[config.mk]
export PLATFORM = ihp-sg13g2
export DESIGN_NAME = control_fsm_flat
export DESIGN_NICKNAME = d
export VERILOG_FILES = /design/src/rtl/ctrl_pkg.sv /design/src/rtl/control_fsm_if.sv /design/src/rtl/alu_decoder.sv /design/src/rtl/control_fsm.sv /design/src/flat_wrapper.sv
export SDC_FILE = /design/constraint.sdc
export NUM_CORES = 1
export LEC_CHECK = 0
export ABC_AREA = 1
export BUFFER_PORTS_ARGS = -buffer_cell sg13g2_buf_2
export CORE_MARGIN = 35
export CORE_UTILIZATION = 50
export CTS_CLUSTER_DIAMETER = 200
export CTS_CLUSTER_SIZE = 8
export DETAILED_ROUTE_END_ITERATION = 6
export PLACE_DENSITY = 0.8
export SLEW_MARGIN = 20
export SYNTH_ARGS = -nofsm -noshare
export SYNTH_HDL_FRONTEND = slang
export SYNTH_HIERARCHICAL = 1
export SYNTH_SLANG_ARGS = --single-unit
[constraint.sdc]
create_clock -name clk -period 6.35 [get_ports clk]
set_clock_uncertainty 0.2 [all_clocks]
set_input_delay 0.3175 -clock clk [delete_from_list [all_inputs] [get_ports clk]]
set_output_delay 0.3175 -clock clk [all_outputs]
set_load 0.005 [all_outputs]
[src/rtl/ctrl_pkg.sv]
// ctrl_pkg: opcodes, ALU op and state encodings, ctrl strobe bit indices for control_fsm.
package ctrl_pkg;
  localparam logic [6:0] OP_R      = 7'b0110011;
  localparam logic [6:0] OP_IMM    = 7'b0010011;
  localparam logic [6:0] OP_LOAD   = 7'b0000011;
  localparam logic [6:0] OP_STORE  = 7'b0100011;
  localparam logic [6:0] OP_BRANCH = 7'b1100011;
  localparam int CTRL_REG_WRITE  = 0;
  localparam int CTRL_ALU_SRC    = 1;
  localparam int CTRL_IMM_EN     = 2;
  localparam int CTRL_MEM_TO_REG = 3;
  localparam int CTRL_MEM_WRITE  = 4;
  typedef enum logic [2:0] {
    ALU_ADD = 3'b000, ALU_SUB = 3'b001, ALU_AND = 3'b010, ALU_OR  = 3'b011,
    ALU_XOR = 3'b100, ALU_SLT = 3'b101, ALU_SLL = 3'b110, ALU_SRL = 3'b111
  } alu_op_e;
  typedef enum logic [2:0] {S_IDLE, S_DECODE, S_EXEC, S_MEM, S_WB} state_e;
  function automatic alu_op_e f3_to_alu_op(input logic [2:0] f3);
    case (f3)
      3'b111:  return ALU_AND;
      3'b110:  return ALU_OR;
      3'b100:  return ALU_XOR;
      3'b010:  return ALU_SLT;
      3'b001:  return ALU_SLL;
      3'b101:  return ALU_SRL;
      default: return ALU_ADD;
    endcase
  endfunction
endpackage

[src/rtl/control_fsm_if.sv]
// control_fsm_if: fetch handshake, datapath strobes and PC feedback of control_fsm.
interface control_fsm_if #(
  parameter int REG_ADDR_W = 5,
  parameter int ALUOP_W    = 3
);
  logic [31:0]           instr_in;
  logic                  instr_valid;
  logic                  instr_ready;
  logic                  ZeroFlag;
  logic [31:0]           instruction;
  logic [REG_ADDR_W-1:0] reg1_addr;
  logic [REG_ADDR_W-1:0] reg2_addr;
  logic [REG_ADDR_W-1:0] write_reg_addr;
  logic                  ctrl0;
  logic                  ctrl1;
  logic                  ctrl2;
  logic                  ctrl3;
  logic                  ctrl4;
  logic [ALUOP_W-1:0]    ALUOp;
  logic                  done;
  logic                  branch_taken;
  logic                  illegal_instr;
  modport master (
    output instr_in, instr_valid, ZeroFlag,
    input  instr_ready, instruction, reg1_addr, reg2_addr, write_reg_addr,
           ctrl0, ctrl1, ctrl2, ctrl3, ctrl4, ALUOp, done, branch_taken, illegal_instr
  );
  modport slave (
    input  instr_in, instr_valid, ZeroFlag,
    output instr_ready, instruction, reg1_addr, reg2_addr, write_reg_addr,
           ctrl0, ctrl1, ctrl2, ctrl3, ctrl4, ALUOp, done, branch_taken, illegal_instr
  );
endinterface

[src/rtl/alu_decoder.sv]
// alu_decoder: {opcode, funct3, funct7} -> {ALU op, illegal}; branch opcode legal only with CTRL_BRANCH_EN.
module alu_decoder
  import ctrl_pkg::*;
(
  input  logic [6:0] opcode,
  input  logic [2:0] funct3,
  input  logic [6:0] funct7,
  output alu_op_e    alu_op,
  output logic       illegal
);
  always_comb begin
    alu_op  = ALU_ADD;
    illegal = 1'b1;
    case (opcode)
      OP_R: begin
        alu_op  = (funct3 == 3'b000 && funct7 == 7'b0100000) ? ALU_SUB : f3_to_alu_op(funct3);
        illegal = funct3 == 3'b011 || (funct3 == 3'b101 && funct7 != 7'b0);
      end
      OP_IMM: begin
        alu_op  = f3_to_alu_op(funct3);
        illegal = funct3 == 3'b011;
      end
      OP_LOAD, OP_STORE: illegal = funct3 != 3'b010;
`ifdef CTRL_BRANCH_EN
      OP_BRANCH: begin
        alu_op  = ALU_SUB;
        illegal = funct3[2:1] != 2'b00;
      end
`endif
      default: illegal = 1'b1;
    endcase
  end
endmodule

[src/rtl/control_fsm.sv]
// control_fsm: multi-cycle RV32I-subset controller sequencing datapath strobes; CTRL_BRANCH_EN enables beq/bne.
module control_fsm
  import ctrl_pkg::*;
#(
  parameter int REG_ADDR_W = 5,
  parameter int ALUOP_W    = 3
) (
  input logic         clk,
  input logic         reset,
  control_fsm_if.slave bus
);
  state_e                state_q, state_d;
  logic [31:0]           ir_q, ir_d;
  logic [4:0]            ctrl_q, ctrl_d;
  logic [ALUOP_W-1:0]    alu_op_q, alu_op_d;
  logic [REG_ADDR_W-1:0] rs1_q, rs1_d, rs2_q, rs2_d, rd_q, rd_d;
  logic                  ready_q, ready_d, done_q, done_d, taken_q, taken_d, illegal_q, illegal_d;
  alu_op_e               dec_op;
  logic                  dec_illegal;
  logic [6:0]            opcode;
  logic                  is_r, is_i, is_lw, is_sw, active, legal, in_mem, in_wb;
  alu_decoder u_dec (
    .opcode (ir_d[6:0]),
    .funct3 (ir_d[14:12]),
    .funct7 (ir_d[31:25]),
    .alu_op (dec_op),
    .illegal(dec_illegal)
  );
  assign opcode = ir_d[6:0];
  assign is_r   = opcode == OP_R;
  assign is_i   = opcode == OP_IMM;
  assign is_lw  = opcode == OP_LOAD;
  assign is_sw  = opcode == OP_STORE;
  // Outputs are registered from the next state and next IR, so they stay Moore while changing on the state edge.
  always_comb begin
    ir_d    = (state_q == S_IDLE && bus.instr_valid) ? bus.instr_in : ir_q;
    state_d = S_IDLE;
    case (state_q)
      S_IDLE:   state_d = bus.instr_valid ? S_DECODE : S_IDLE;
      S_DECODE: state_d = dec_illegal ? S_IDLE : S_EXEC;
      S_EXEC:   state_d = (is_lw || is_sw) ? S_MEM : S_WB;
      S_MEM:    state_d = is_lw ? S_WB : S_IDLE;
      default:  state_d = S_IDLE;
    endcase
    active    = state_d != S_IDLE;
    legal     = active && !dec_illegal;
    in_mem    = state_d == S_MEM;
    in_wb     = state_d == S_WB;
    ready_d   = !active;
    rs1_d     = active ? ir_d[15 +: REG_ADDR_W] : '0;
    rs2_d     = active ? ir_d[20 +: REG_ADDR_W] : '0;
    rd_d      = active ? ir_d[7 +: REG_ADDR_W] : '0;
    alu_op_d  = legal ? ALUOP_W'(dec_op) : '0;
    ctrl_d    = '0;
    ctrl_d[CTRL_REG_WRITE]  = in_wb && (is_r || is_i || is_lw) && ir_d[11:7] != 5'd0;
    ctrl_d[CTRL_ALU_SRC]    = legal && (is_i || is_lw || is_sw);
    ctrl_d[CTRL_IMM_EN]     = legal && (is_i || is_lw || is_sw);
    ctrl_d[CTRL_MEM_TO_REG] = (in_mem || in_wb) && is_lw;
    ctrl_d[CTRL_MEM_WRITE]  = in_mem && is_sw;
    done_d    = in_wb || (in_mem && is_sw);
    illegal_d = state_d == S_DECODE && dec_illegal;
`ifdef CTRL_BRANCH_EN
    // WB is only entered from EXEC for branches, so ZeroFlag here is its value at the end of EXEC.
    taken_d   = in_wb && opcode == OP_BRANCH && (ir_d[12] ? !bus.ZeroFlag : bus.ZeroFlag);
`else
    taken_d   = 1'b0;
`endif
  end
  always_ff @(posedge clk) begin
    if (reset) begin
      state_q   <= S_IDLE;
      ir_q      <= '0;
      ready_q   <= 1'b1;
      ctrl_q    <= '0;
      alu_op_q  <= '0;
      rs1_q     <= '0;
      rs2_q     <= '0;
      rd_q      <= '0;
      done_q    <= 1'b0;
      taken_q   <= 1'b0;
      illegal_q <= 1'b0;
    end else begin
      state_q   <= state_d;
      ir_q      <= ir_d;
      ready_q   <= ready_d;
      ctrl_q    <= ctrl_d;
      alu_op_q  <= alu_op_d;
      rs1_q     <= rs1_d;
      rs2_q     <= rs2_d;
      rd_q      <= rd_d;
      done_q    <= done_d;
      taken_q   <= taken_d;
      illegal_q <= illegal_d;
    end
  end
  assign bus.instr_ready    = ready_q;
  assign bus.instruction    = ir_q;
  assign bus.reg1_addr      = rs1_q;
  assign bus.reg2_addr      = rs2_q;
  assign bus.write_reg_addr = rd_q;
  assign bus.ctrl0          = ctrl_q[CTRL_REG_WRITE];
  assign bus.ctrl1          = ctrl_q[CTRL_ALU_SRC];
  assign bus.ctrl2          = ctrl_q[CTRL_IMM_EN];
  assign bus.ctrl3          = ctrl_q[CTRL_MEM_TO_REG];
  assign bus.ctrl4          = ctrl_q[CTRL_MEM_WRITE];
  assign bus.ALUOp          = alu_op_q;
  assign bus.done           = done_q;
  assign bus.branch_taken   = taken_q;
  assign bus.illegal_instr  = illegal_q;
endmodule

[src/flat_wrapper.sv]
// flat-port wrapper written by rule: the top's interface ports become plain ports
module control_fsm_flat import ctrl_pkg::*;
#(
  parameter int REG_ADDR_W = 5,
  parameter int ALUOP_W    = 3
)
  (clk, reset, bus_instr_in, bus_instr_valid, bus_ZeroFlag, bus_instr_ready, bus_instruction, bus_reg1_addr, bus_reg2_addr, bus_write_reg_addr, bus_ctrl0, bus_ctrl1, bus_ctrl2, bus_ctrl3, bus_ctrl4, bus_ALUOp, bus_done, bus_branch_taken, bus_illegal_instr);
  control_fsm_if #(.REG_ADDR_W(REG_ADDR_W), .ALUOP_W(ALUOP_W)) bus_i ();
  input logic clk;
  input logic reset;
  input wire logic [$bits(bus_i.instr_in)-1:0] bus_instr_in;
  input wire logic [$bits(bus_i.instr_valid)-1:0] bus_instr_valid;
  input wire logic [$bits(bus_i.ZeroFlag)-1:0] bus_ZeroFlag;
  output wire logic [$bits(bus_i.instr_ready)-1:0] bus_instr_ready;
  output wire logic [$bits(bus_i.instruction)-1:0] bus_instruction;
  output wire logic [$bits(bus_i.reg1_addr)-1:0] bus_reg1_addr;
  output wire logic [$bits(bus_i.reg2_addr)-1:0] bus_reg2_addr;
  output wire logic [$bits(bus_i.write_reg_addr)-1:0] bus_write_reg_addr;
  output wire logic [$bits(bus_i.ctrl0)-1:0] bus_ctrl0;
  output wire logic [$bits(bus_i.ctrl1)-1:0] bus_ctrl1;
  output wire logic [$bits(bus_i.ctrl2)-1:0] bus_ctrl2;
  output wire logic [$bits(bus_i.ctrl3)-1:0] bus_ctrl3;
  output wire logic [$bits(bus_i.ctrl4)-1:0] bus_ctrl4;
  output wire logic [$bits(bus_i.ALUOp)-1:0] bus_ALUOp;
  output wire logic [$bits(bus_i.done)-1:0] bus_done;
  output wire logic [$bits(bus_i.branch_taken)-1:0] bus_branch_taken;
  output wire logic [$bits(bus_i.illegal_instr)-1:0] bus_illegal_instr;
  assign bus_i.instr_in = bus_instr_in;
  assign bus_i.instr_valid = bus_instr_valid;
  assign bus_i.ZeroFlag = bus_ZeroFlag;
  assign bus_instr_ready = bus_i.instr_ready;
  assign bus_instruction = bus_i.instruction;
  assign bus_reg1_addr = bus_i.reg1_addr;
  assign bus_reg2_addr = bus_i.reg2_addr;
  assign bus_write_reg_addr = bus_i.write_reg_addr;
  assign bus_ctrl0 = bus_i.ctrl0;
  assign bus_ctrl1 = bus_i.ctrl1;
  assign bus_ctrl2 = bus_i.ctrl2;
  assign bus_ctrl3 = bus_i.ctrl3;
  assign bus_ctrl4 = bus_i.ctrl4;
  assign bus_ALUOp = bus_i.ALUOp;
  assign bus_done = bus_i.done;
  assign bus_branch_taken = bus_i.branch_taken;
  assign bus_illegal_instr = bus_i.illegal_instr;
  control_fsm #(.REG_ADDR_W(REG_ADDR_W), .ALUOP_W(ALUOP_W)) u_core (.clk(clk), .reset(reset), .bus(bus_i));
endmodule
Yosys cells after proc, flatten, opt, wreduce, memory -nomap -nowiden
Cells that the tools add are included.

storage, ports and cells
  bits in read-only memories = 0
  register bits = 61
  memories = 0
  bits in writable memories = 0
  bits in latches = 0

cells by class
  equality and inequality tests = 19
  mux-type cells = 10
  multipliers = 0
  $lt $le $gt $ge = 0
  div/mod/pow operators = 0
  bitwise gates (word level) = 2
  reduce and logical (&&, ||, !) cells = 28
  shift-type cells = 0
  add/subtract/negate cells = 0

operator list
  cell                                                                     count
  32-bit 2-to-1 mux                                                        1
  7-bit by 6-bit equality test with 1-bit output, second input constant    3
  3-bit case mux with 6 select lines                                       1
  3-bit by 2-bit equality test with 1-bit output, second input constant    5
  3-bit equality test, second input constant                               5
  3-bit case mux with 4 select lines                                       1
  1-bit logical AND                                                        10
  3-bit by 1-bit equality test with 1-bit output, second input constant    3
  3-bit 2-to-1 mux                                                         3
  1-bit logical OR                                                         8
  7-bit by 2-bit equality test with 1-bit output, second input constant    1
  7-bit by 5-bit equality test with 1-bit output, second input constant    1
  7-bit nonzero test                                                       1
  3-bit logical NOT                                                        2
  3-bit case mux with 2 select lines                                       1
  2-bit OR reduction                                                       3
  5-bit nonzero test                                                       1
  3-bit by 2-bit inequality test with 1-bit output, second input constant  1
  1-bit case mux with 3 select lines                                       1
  3-bit nonzero test                                                       1
  1-bit logical NOT                                                        2
  2-bit 2-to-1 mux                                                         1
  1-bit inverter                                                           2
  1-bit 2-to-1 mux                                                         1

Longest topological paths before layout
Gate-level depths: netlist of the first run.

  depth after elaboration = 13
  depth in mapped cells = 25

By module
The synthesis of the first run kept the hierarchy.

by module, submodules not included
  module       instances  area an instance (µm²)  cells an instance
  control_fsm  1          4552.3                  251
  alu_decoder  1          292.1                   32

Worst setup path after synthesis of the first run
Ideal clock, no wire load.

  kind = input port to flip-flop
  start point = input port bus_instr_valid
  end point = register u_core.rd_q[3], in the netlist u_core/bus.write_reg_addr[3]
  arrival = 1.986 ns
  required time = 6.031 ns
  stages on the path = 24
  buffers on the path = 4
  path slack = 4.045 ns
  setup time = 0.119 ns
  path through = inv_1 > nor2_2 > nand2_2 > buf_4 > buf_1 > buf_1 > o21ai_1 > inv_1 > nor2_1 > nand2_1 > nor2b_2 > nand2_1 > nand2_1 > nand2_1 > nand2_1 > nand2_1 > inv_1 > nand3_1 > nand3_1 > nand2_1 > nand2_2 > inv_4 > buf_16 > nor2_2

on the way
  word-level cells in the longest chain between the ends = 11

ends and longest elaborated chain
  item                                 line                text
  start, declared                      flat_wrapper.sv:12  input wire logic [$bits(bus_i.instr_valid)-1:0] bus_instr_valid;
  1-bit logical AND                    control_fsm.sv:36   ir_d = (state_q == S_IDLE && bus.instr_valid) ? bus.instr_in : ir_q;
  32-bit 2-to-1 mux                    control_fsm.sv:36
  named net u_core.ir_d[25]            control_fsm.sv:13   logic [31:0] ir_q, ir_d;
  7-bit nonzero test                   alu_decoder.sv:17   illegal = funct3 == 3'b011 || (funct3 == 3'b101 && funct7 != 7'b0);
  1-bit logical AND                    alu_decoder.sv:17
  1-bit logical OR                     alu_decoder.sv:17
  1-bit case mux with 3 select lines   alu_decoder.sv:14   case (opcode)
  named net u_core.dec_illegal         control_fsm.sv:19   logic dec_illegal;
  2-bit 2-to-1 mux                     control_fsm.sv:40   S_DECODE: state_d = dec_illegal ? S_IDLE : S_EXEC;
  3-bit case mux with 4 select lines   control_fsm.sv:38   case (state_q)
  3-bit nonzero test                   control_fsm.sv:45   active = state_d != S_IDLE;
  1-bit inverter (no source line)      -
  2-bit OR reduction (no source line)  -
  end signal, assigned                 control_fsm.sv:90   rd_q <= rd_d;
  end, declared                        control_fsm.sv:16   logic [REG_ADDR_W-1:0] rs1_q, rs1_d, rs2_q, rs2_d, rd_q, rd_d;

The timed path passes the listed nets, and every way through them passes these cells.
A chain may end at the register's enable or synchronous reset.

Worst setup path in the final report of the first run
  start point = register u_core.state_q[1]
  end point = register u_core.rs2_q[0], in the netlist u_core/bus.reg2_addr[0]

on the way
  word-level cells in the longest chain between the ends = 12

ends and longest elaborated chain
  item                                 line               text
  start, declared                      control_fsm.sv:12  state_e state_q, state_d;
  start signal, assigned               control_fsm.sv:83  state_q <= state_d;
  3-bit logical NOT                    control_fsm.sv:36
  1-bit logical AND                    control_fsm.sv:36
  32-bit 2-to-1 mux                    control_fsm.sv:36
  named net u_core.ir_d[31]            control_fsm.sv:13
  7-bit nonzero test                   alu_decoder.sv:17
  1-bit logical AND                    alu_decoder.sv:17
  1-bit logical OR                     alu_decoder.sv:17
  1-bit case mux with 3 select lines   alu_decoder.sv:14
  named net u_core.dec_illegal         control_fsm.sv:19
  2-bit 2-to-1 mux                     control_fsm.sv:40
  3-bit case mux with 4 select lines   control_fsm.sv:38
  3-bit nonzero test                   control_fsm.sv:45
  1-bit inverter (no source line)      -
  2-bit OR reduction (no source line)  -
  end signal, assigned                 control_fsm.sv:89  rs2_q <= rs2_d;
  end, declared                        control_fsm.sv:16

The timed path passes the listed nets, and every way through them passes these cells.

==> reports/metrics.yaml, run 1 <==
synth:
  avgSynthCellArea_sq_um: 17.1
  yosysSeqAreaShare: 0.607
  synthesis.instances: 283
  synth_ff_type: "dfrbpq_1"
  yosys.cell_types.count: 27
  synthTopCellsByCount: "60 x dfrbpq_1, 43 x nor2_1, 30 x inv_1"
  syn_area_sq_um: 4840
  postSynthRegisterBits: 60
  synth_top_cell_area_share: 0.607
  yosysTopAreaCell: "dfrbpq_1"
  synth_most_common_cell: "dfrbpq_1"
  synth_area_leaders: "dfrbpq_1 61%, nor2_1 6.4%, nand2b_1 5.4%, o21ai_1 5.4%, inv_1 3.4%"
  yosysWarnings: 5
route:
  drc: 0
  via_per_inst: 4.82
  routedWlPerCell_um: 24.0
  highest_layer: "Metal4"
  drt-metal2-wl_um: 6570
  vias: 2232
  detail-route-antenna-nets: 0
  drt_pass1_iterations: 4
  totalWireLength_um: 11100
  drtIter0Drc: 87
  dr_wl_metal4_um: 113
  metal3_length_um: 4450
timing:
  period_share: 0.406
  tightest_slew_ns: 0.270
  finalSetupViolCount: 0
  hold_slack_ns: 0.0216
  max_freq_mhz: 388
  slew_headroom: 0.892
  drv_fanout: 1
  min_period_ns: 2.58
  final.setup.tns_ns: 0
  final_max_slew_viol_count: 0
  rsz0062_at_grt: "false"
  hold_viol: 0
finish:
  final_area_sq_um: 6570
  diodes: 0
  area_growth_syn_to_layout_pct: 35.6
  nNetsFinal: 497
  n_fill_cell: 458
  multi_input_area_sq_um: 1570
  finish.utilization: 0.710
  drive_gt1_frac: 0.289
  seq_area_sq_um: 2940
clock_network:
  cts-root-buf: "buf_4"
  clock_path_buffers: 2
  numCtsBuffers: 17
  cts_tree: "done"
  postCtsSetupRepairBufs: 0
  cts_sinks: 60
  cts_resized: 0
  htree_levels: 4
  clk_pin_slew_ns: 0.03
  clock_latency_ns: 0.33
floorplanning:
  dieWidth_um: 168
  core_area_sq_um: 9250
  dieArea_sq_um: 28400
  initial_utilization: 0.524
  well_tap_count: 0
  die_y_um: 168
  ioPinCount: 95
  num_rows: 25
worst_setup_path:
  path_cells: "nor2_2 -> nand2_2 -> buf_1 -> buf_1 -> o21ai_1 -> inv_1 -> nor2_1 -> nand2_1 -> nor2b_2 -> nand2_1 -> nand2_1 -> nand2_1 -> nand2_1 -> nand2_1 -> inv_1 -> nand3_1 -> nand3_1 -> nand2_1 -> nand2_2 -> inv_4 -> buf_1 -> buf_1 -> nor2_2"
  startpoint_type: "flop"
  critPathArrivalTime_ns: 2.58
  crit_buf_inv: 7
  cp_max_fo: 8
  crit_path_frequent_cell: "nand2_1"
  slowest_stage: "dfrbpq_1"
  max_stage_delay_ns: 0.19
  cp-end-kind: "flop"
  critPathTopFamily: "simple AND/OR/NAND/NOR gates"
  path_class: "flop to flop"
  required_ns: 6.35
global_route:
  antenna_found_initial: 0
  grt_max_degree: 17
  grt_use_total: 0.0532
  grt_overflow: 0
  grt_pass1_wl_um: 16000
  grt_pass1_vias: 2192
outcome:
  status: "complete, but fails checks"
  failed_checks: "fanout limit"
place:
  hpwl_um: 9240
  gp_congestion: 0.525
  numPortBuffers: 92
  placed_area_sq_um: 6090
pwr:
  p_per_area_nw_per_um2: 139
  leakagePower_uw: 0.206
  p_total_uw: 914
  ir_drop_uv: 1210
job:
  cap_violations: 0
min_path:
  hp-class: "primary input to flop"
[cells in the final DEF (no fill, tap or decap), types with 2 or more instances in the layout]
cell type	n
nor2b_2	2
nand3_1	9
inv_1	34
nor2b_1	6
buf_1	17
a21oi_1	7
dlygate4sd3_1	4
nand2b_1	29
nor2_2	12
buf_8	16
nand2_2	3
tiehi	60
nor2_1	43
nand4_1	5
nor3_2	4
buf_2	92
o21ai_1	29
nand2_1	21
dfrbpq_1	60
[path summary, 6_finish.rpt]
path,startpoint,endpoint,slack (ns),cells after the start
max,u_core/state_q[1],u_core/bus.reg2_addr[0],3.77,23
min reg2reg,u_core/bus.instruction[1],u_core/bus.instruction[1],0.12,2
min,bus_instr_in[27],u_core/bus.instruction[27],0.02,3
max reg2reg,u_core/state_q[1],u_core/bus.reg2_addr[0],3.77,23
[where the power goes]
group	internal [uW]	switching [uW]	total (uW)
combinational	34.2	46.4	80.6
sequential	534	5.02	539
clock	191	103	294
total	760	154	914
[flip-flops by register name, summed over array words and instances, names as in the netlist]
name,flops
u_core/bus.ALUOp,3
u_core/bus.done,1
u_core/bus.illegal_instr,1
u_core/bus.instr_ready,1
u_core/bus.instruction,32
u_core/bus.reg1_addr,5
u_core/bus.reg2_addr,5
u_core/bus.write_reg_addr,5
u_core/ctrl_q,4
u_core/state_q,3
[what timing repair did]
item / 4_1_cts / 5_1_grt
setup endpoints to repair: 0 / 0
hold endpoints to repair: 4 / 0
hold buffers: 4 / 0
[worst min-delay path, delay by kind of cell]
kind / cells / cell delay, ns
AOI/OAI and AO/OA: 1 / 0.11
and+or+nand+nor: 1 / 0.03
buffers and inverters: 1 / 0.06
[metrics by stage]
stage / instances / setup slack [ns]
after global routing: 463 / 3.53
after global placement: 438 / 3.66
after floorplan: 342 / 4.04
after CTS: 463 / 3.77
after detailed placement: 438 / 3.60
final: 463 / 3.77
[routing by layer]
layer | track usage | vias up
Metal1 | - | 1233
Metal3 | 0.0766 | 26
Metal4 | 0 | 0
Metal2 | 0.143 | 973
Metal5 | 0 | -
[cell families (layout without fill, tap and decap cells)]
group                  after synthesis  count (layout)  synth area share
AOI/OAI and AO/OA                   37              37            0.0704
other                                2              61           0.00300
buffers and inverters               45             166            0.0663
and+or+nand+nor                    139             139             0.254
DFF                                 60              60             0.607
[area by class of cell]
| type | count | share of cell area |
|---|---|---|
| Sequential cell | 60 | 0.447 |
| Multi-Input combinational cell | 176 | 0.239 |
| Timing Repair Buffer | 113 | 0.156 |
| Tie cell | 61 | 0.0674 |
| Clock buffer | 17 | 0.0597 |
| Inverter | 32 | 0.0276 |
| Clock inverter | 4 | 0.00331 |
Note: power is estimated with default switching activity, not from simulation.
==> inputs of run 2 (changes only) <==
Clock period 6.35 ns to 2.69 ns, I/O delays scaled along.
==> run 2 against run 1 <==
- the run still ends with fanout limit unresolved
- sequential share of layout area down 3.5 points
- wire length rose by 7.7%
- via count grew 8.8%
- critical path depth grew 1
- utilization increased by 6.0 points
- cell area grew 8.4%
- power rose by 140%
- setup slack got worse by 3.4 ns
- hold slack gained 0.056 ns
==> reports/metrics.yaml, run 2 (same netlist as run 1, synthesis figures left out) <==
pwr:
  ir_drop_uv: 2420  # was 1210 uV
  p_per_area_nw_per_um2: 309  # was 139 nW/um^2
  p_total_uw: 2200  # was 914 uW
  leakagePower_uw: 0.190  # was 0.206 uW
clock_network:
  cts_sinks: 60  # unchanged
  cts_hold_repair.buffers: 37  # was 4
  cts_tree: "done"  # unchanged
  numCtsBuffers: 17  # unchanged
  htree_levels: 4  # unchanged
  clk_pin_slew_ns: 0.03  # about the same
  cts_resized: 0  # unchanged
  clock_latency_ns: 0.33  # about the same
  cts-root-buf: "buf_4"  # unchanged
  clock_path_buffers: 2  # unchanged
  postCtsSetupRepairBufs: 0  # unchanged
timing:
  hold_slack_ns: 0.0777  # was 0.0216 ns
  slew_headroom: 0.896  # was 0.892
  final.setup.tns_ns: 0  # unchanged
  max_freq_mhz: 426
  final_max_slew_viol_count: 0  # unchanged
  drv_fanout: 1  # unchanged
  tightest_slew_ns: 0.260  # was 0.270 ns
  period_share: 0.872
  rsz0062_at_grt: "false"  # unchanged
  finalSetupViolCount: 0  # unchanged
  min_period_ns: 2.34
  hold_viol: 0  # unchanged
worst_setup_path:
  worstReg2RegStart: "u_core/state_q[1]"  # unchanged
  path_class: "primary input to flop"  # was flop to flop
  slowest_stage: "dlygate4sd3_1"  # was dfrbpq_1
  path_cells: "dlygate4sd3_1 -> buf_2 -> inv_1 -> nor2_2 -> nand2_2 -> buf_1 -> buf_1 -> o21ai_1 -> inv_1 -> nor2_1 -> nor2b_2 -> nand2_1 -> nand2_1 -> nand2_1 -> nand2_1 -> nand2_1 -> inv_1 -> nand3_1 -> nand3_1 -> nand2_1 -> nand2_2 -> inv_4 -> buf_1 -> nor2_1"  # was nor2_2 -> nand2_2 -> buf_1 -> buf_1 -> o21ai_1 -> inv_1 -> nor2_1 -> nand2_1 -> nor2b_2 -> nand2_1 -> nand2_1 -> nand2_1 -> nand2_1 -> nand2_1 -> inv_1 -> nand3_1 -> nand3_1 -> nand2_1 -> nand2_2 -> inv_4 -> buf_1 -> buf_1 -> nor2_2
  worstRegToRegCells: 21  # was 23
  required_ns: 2.69  # was 6.35 ns
  max_stage_delay_ns: 0.35  # was 0.19 ns
  timing.rr.end: "u_core/bus.write_reg_addr[1]"  # was u_core/bus.reg2_addr[0]
  startpoint_type: "primary input"  # was flop
  critPathArrivalTime_ns: 2.35  # was 2.58 ns
  cp-end-kind: "flop"  # unchanged
  regToRegSetupSlack_ns: 0.37  # was 3.77 ns
  crit_path_frequent_cell: "nand2_1"  # unchanged
  cp_max_fo: 8  # unchanged
finish:
  n_fill_cell: 386  # was 458
  drive_gt1_frac: 0.269  # was 0.289
  largest_register_ff_count: 32  # unchanged
  nNetsFinal: 532  # was 497
  diodes: 0  # unchanged
  layout_commonest_cell: "buf_2"  # unchanged
  fin_cells: 498  # was 463
  area_growth_syn_to_layout_pct: 47.0  # was 35.6%
  finish.utilization: 0.770  # was 0.710
  final_cell_mix: "92 x buf_2, 60 x dfrbpq_1, 60 x tiehi"  # unchanged
floorplanning:
  die_y_um: 168  # unchanged
  well_tap_count: 0  # unchanged
  num_rows: 25  # unchanged
  dieWidth_um: 168  # unchanged
  ioPinCount: 95  # unchanged
  dieArea_sq_um: 28400  # unchanged
  core_area_sq_um: 9250  # unchanged
  initial_utilization: 0.524  # unchanged
route:
  totalWireLength_um: 12000  # was 11100 um
  metal3_length_um: 4570  # was 4450 um
  drt-metal2-wl_um: 7240  # was 6570 um
  drtIter0Drc: 141  # was 87
  via_per_inst: 4.88  # was 4.82
  routedWlPerCell_um: 24.1  # was 24.0 um
  drt_pass1_iterations: 4  # unchanged
  detail-route-antenna-nets: 0  # unchanged
  drc: 0  # unchanged
  vias: 2428  # was 2232
  dr_wl_metal4_um: 174  # was 113 um
place:
  gp_congestion: 0.524  # was 0.525
  hpwl_um: 9280  # was 9240 um
  numPortBuffers: 92  # unchanged
  dp.cells: 440  # was 438
outcome:
  status: "complete, but fails checks"  # unchanged
  failed_checks: "fanout limit"  # unchanged
global_route:
  grt_pass1_wl_um: 17300  # was 16000 um
  grt_max_degree: 17  # unchanged
  grt_use_total: 0.0569  # was 0.0532
  grt_overflow: 0  # unchanged
  antenna_found_initial: 0  # unchanged
  grt_pass1_vias: 2372  # was 2192
min_path:
  min_path_cells: 8  # was 3
  hold_start: "bus_instr_in[2]"  # was bus_instr_in[27]
  hp-class: "primary input to flop"  # unchanged
  min_to: "u_core/ctrl_q[0]"  # was u_core/bus.instruction[27]
job:
  cap_violations: 0  # unchanged
==> run 2: cell count changes in the layout (fill, tap and decap cells not counted), sizes merged <==
cell	delta
dlygate4sd3	+33
buf	+2
==> run 2: how the worst max path moves through the flow <==
| stage | endpoint | start | slack (ns) | depth (start not counted) |
|---|---|---|---|---|
| after detailed placement | u_core/bus.write_reg_addr[1] | u_core/state_q[1] | 0.40 | 21 |
| final | u_core/bus.write_reg_addr[1] | bus_instr_valid | 0.35 | 24 |
| after CTS | u_core/bus.write_reg_addr[2] | bus_instr_valid | 0.38 | 24 |
| after floorplan | u_core/bus.write_reg_addr[3] | u_core/state_q[1] | 0.52 | 23 |
| after global placement | u_core/bus.reg1_addr[0] | u_core/state_q[1] | 0.44 | 20 |
| after global routing | u_core/bus.write_reg_addr[1] | bus_instr_valid | 0.12 | 24 |
==> run 2: power breakdown <==
group,internal (uW),switching (uW)
clock network,451,248
logic,108,118
registers,1260,12.4
total,1820,379
==> run 2: layer usage <==
layer	track usage	vias to the layer above	part of all wire
Metal5	0	-	0
Metal2	0.158	1087	0.60
Metal1	-	1298	-
Metal4	0	0	0.015
Metal3	0.0780	43	0.38
==> run 2: area by class of cell <==
class	instances	area (sq um)	area share
sequential	60	2940	0.413
timing repair buffer	148	1580	0.221
multi-input combinational	176	1570	0.220
tie	61	443	0.0621
clock buffer	17	392	0.0550
inverter	32	181	0.0255
clock inverter	4	21.8	0.00306
==> run 2: critical path: cells and delay by family <==
| kind | cells | cell delay (ns) |
|---|---|---|
| buffers and inverters | 9 | 1.04 |
| AOI/OAI and AO/OA | 1 | 0.13 |
| and+or+nand+nor | 14 | 1.04 |
==> run 2: stage by stage <==
stage / instance area, sq um / setup WS (ns)
floorplan: 5270 / 0.517
global placement: 6110 / 0.439
detailed placement: 6110 / 0.397
CTS: 7120 / 0.382
global route: 7120 / 0.122
finish: 7120 / 0.345
==> inputs of run 3 (changes only) <==
Settings changed: ABC_AREA 1 to not set.
==> run 3 against run 2 <==
- the run still ends with fanout limit unresolved
- sequential share of layout area is 0.15 points lower
- die area rose by 0.37%
- hold slack gained 0.0050 ns
- via count fell by 7.6%
- critical path depth fell by 9
- first-iteration DRC count is 21% lower
- flip-flop and latch count unchanged
- maximum frequency down 4.8%
- final cell count decreased by 9.6%
- setup slack worse by 0.12 ns
- critical path type unchanged
- highest routed layer unchanged
==> reports/metrics.yaml, run 3 <==
route:
  metal3_length_um: 4900  # was 4570 um
  drtIter0Drc: 112  # was 141
  via_per_inst: 4.99  # was 4.88
  vias: 2244  # was 2428
  drc: 0  # unchanged
  drt_pass1_iterations: 4  # unchanged
  drt-metal2-wl_um: 6700  # was 7240 um
  dr_wl_metal4_um: 239  # was 174 um
  detail-route-antenna-nets: 0  # unchanged
  totalWireLength_um: 11800  # was 12000 um
  routedWlPerCell_um: 26.3  # was 24.1 um
worst_setup_path:
  slowest_stage: "dlygate4sd3_1"  # unchanged
  max_stage_delay_ns: 0.34  # was 0.35 ns
  cp-end-kind: "flop"  # unchanged
  startpoint_type: "primary input"  # unchanged
  required_ns: 2.70  # was 2.69 ns
  crit_path_frequent_cell: "o21ai_1"  # was nand2_1
  path_cells: "dlygate4sd3_1 -> buf_2 -> nor2b_2 -> and2_1 -> buf_1 -> mux2_1 -> nor4_1 -> nor2b_1 -> o21ai_1 -> nor3_1 -> o21ai_1 -> o21ai_1 -> buf_2 -> buf_1 -> and2_1"  # was dlygate4sd3_1 -> buf_2 -> inv_1 -> nor2_2 -> nand2_2 -> buf_1 -> buf_1 -> o21ai_1 -> inv_1 -> nor2_1 -> nor2b_2 -> nand2_1 -> nand2_1 -> nand2_1 -> nand2_1 -> nand2_1 -> inv_1 -> nand3_1 -> nand3_1 -> nand2_1 -> nand2_2 -> inv_4 -> buf_1 -> nor2_1
  path_class: "primary input to flop"  # unchanged
  critPathArrivalTime_ns: 2.48  # was 2.35 ns
  cp_max_fo: 7  # was 8
floorplanning:
  dieArea_sq_um: 28500  # was 28400 sq um
  die_y_um: 169  # was 168 um
  num_rows: 25  # unchanged
  well_tap_count: 0  # unchanged
  core_area_sq_um: 9300  # was 9250 sq um
  dieWidth_um: 169  # was 168 um
  initial_utilization: 0.524  # about the same
  ioPinCount: 95  # unchanged
timing:
  period_share: 0.916  # was 0.872
  slew_headroom: 0.891  # was 0.896
  min_period_ns: 2.46  # was 2.34 ns
  finalSetupViolCount: 0  # unchanged
  rsz0062_at_grt: "false"  # unchanged
  drv_fanout: 1  # unchanged
  max_freq_mhz: 406  # was 426 MHz
  hold_slack_ns: 0.0827  # was 0.0777 ns
  tightest_slew_ns: 0.274  # was 0.260 ns
  final_max_slew_viol_count: 0  # unchanged
  final.setup.tns_ns: 0  # unchanged
  hold_viol: 0  # unchanged
global_route:
  grt_overflow: 0  # unchanged
  grt_pass1_wl_um: 16800  # was 17300 um
  grt_pass1_vias: 2305  # was 2372
  antenna_found_initial: 0  # unchanged
  grt_max_degree: 17  # unchanged
  grt_use_total: 0.0555  # was 0.0569
place:
  numPortBuffers: 92  # unchanged
  gp_congestion: 0.547  # was 0.524
  hpwl_um: 9160  # was 9280 um
outcome:
  status: "complete, but fails checks"  # unchanged
  failed_checks: "fanout limit"  # unchanged
pwr:
  leakagePower_uw: 0.194  # was 0.190 uW
  ir_drop_uv: 2490  # was 2420 uV
  p_per_area_nw_per_um2: 304  # was 309 nW/um^2
synth:
  yosys.cell_types.count: 31  # was 27
  synth_ff_type: "dfrbpq_1"  # unchanged
  postSynthRegisterBits: 60  # unchanged
  synthTopCellsByCount: "60 x dfrbpq_1, 39 x nor2b_1, 32 x mux2_1"  # was 60 x dfrbpq_1, 43 x nor2_1, 30 x inv_1
  synth_most_common_cell: "dfrbpq_1"  # unchanged
  synthesis.instances: 237  # was 283
  yosysTopAreaCell: "dfrbpq_1"  # unchanged
  avgSynthCellArea_sq_um: 20.6  # was 17.1 sq um
  syn_area_sq_um: 4880  # was 4840 sq um
  synth_area_leaders: "dfrbpq_1 60%, mux2_1 12%, nor2b_1 7.3%, and2_1 3.2%, a21oi_1 1.5%"  # was dfrbpq_1 61%, nor2_1 6.4%, nand2b_1 5.4%, o21ai_1 5.4%, inv_1 3.4%
  yosysSeqAreaShare: 0.603  # was 0.607
  yosysWarnings: 5  # unchanged
  synth_top_cell_area_share: 0.603  # was 0.607
job:
  cap_violations: 0  # unchanged
clock_network:
  cts-root-buf: "buf_4"  # unchanged
  cts_tree: "done"  # unchanged
  cts_sinks: 60  # unchanged
  clock_path_buffers: 2  # unchanged
  htree_levels: 4  # unchanged
  clock_latency_ns: 0.33  # about the same
  clk_pin_slew_ns: 0.03  # about the same
  numCtsBuffers: 17  # unchanged
finish:
  final_cell_mix: "95 x buf_2, 60 x dfrbpq_1, 60 x tiehi"  # was 92 x buf_2, 60 x dfrbpq_1, 60 x tiehi
  diodes: 0  # unchanged
  n_fill_cell: 376  # was 386
  largest_register_ff_count: 32  # unchanged
  drive_gt1_frac: 0.267  # was 0.269
  nNetsFinal: 484  # was 532
  layout_commonest_cell: "buf_2"  # unchanged
  seq_area_sq_um: 2940  # unchanged
  multi_input_area_sq_um: 1730  # was 1570 sq um
  area_growth_syn_to_layout_pct: 46.6  # was 47.0%
min_path:
  hp-class: "primary input to flop"  # unchanged
-- run 3: cell types whose count changed after synthesis, moves of 16 or more --
| cell | change |
|---|---|
| nor2_1 | -36 |
| mux2_1 | +32 |
| inv_1 | -23 |
| and2_1 | +16 |
| o21ai_1 | -24 |
| nor2b_1 | +33 |
| nand2b_1 | -25 |
-- run 3: cell families after synthesis --
kind of cell              share of synthesized area
buffers and inverters                        0.0395
muxes                                         0.119
AOI/OAI and AO/OA                            0.0338
other                                       0.00298
xor gates and xnor gates                    0.00298
DFF                                           0.603
and+or+nand+nor                               0.199
-- run 3: layer usage --
metal   track usage  part of all wire  up-vias
Metal5            0                 0        -
Metal4            0             0.020        0
Metal3       0.0820              0.41       36
Metal2        0.147              0.57     1011
Metal1            -                 -     1197
-- run 3: repair_timing --
item | in CTS | in global routing
hold buffers | 37 | 0
hold endpoints to repair | 55 | 0
setup buffers | 0 | 2
setup endpoints to repair | 0 | 6
resized for setup | 0 | 1
-- run 3: area by class of cell --
cell class,count,area share
Multi-Input combinational cell,154,0.242
Sequential cell,60,0.411
Inverter,8,0.00685
Clock buffer,17,0.0548
Timing Repair Buffer,146,0.220
Tie cell,61,0.0619
Clock inverter,4,0.00305
-- run 3: critical path, delay by kind of cell --
| family | cells | cell delay [ns] |
|---|---|---|
| AOI/OAI and AO/OA | 3 | 0.33 |
| and+or+nand+nor | 6 | 0.93 |
| muxes | 1 | 0.21 |
| buffers and inverters | 5 | 0.88 |
-- run 3: path summary, 6_finish.rpt --
| path | startpoint | end | slack, ns | depth (start not counted) |
|---|---|---|---|---|
| setup / recovery | bus_instr_valid | u_core/bus.write_reg_addr[4] | 0.23 | 15 |
| hold / removal | bus_instr_in[0] | u_core/ctrl_q[3] | 0.08 | 5 |
| setup reg to reg | u_core/state_q[1] | u_core/bus.write_reg_addr[4] | 0.23 | 13 |
| hold reg to reg | u_core/state_q[1] | u_core/state_q[0] | 0.17 | 1 |
-- run 3: power by group --
part	internal [uW]	switching (uW)
registers	1250	13.1
clock network	451	246
logic	122	88.7
-- run 3: through the flow --
stage,power [uW],util,worst slack (ns),std cells,instance area (sq um)
2_1_floorplan,1380,-,0.611,296,5300
3_3_place_gp,1450,0.657,0.261,390,6110
3_5_place_dp,1450,0.657,0.205,390,6110
4_1_cts,2190,0.766,0.184,448,7130
5_1_grt,2240,0.769,0.0851,450,7150
6_report,2170,0.769,0.227,450,7150
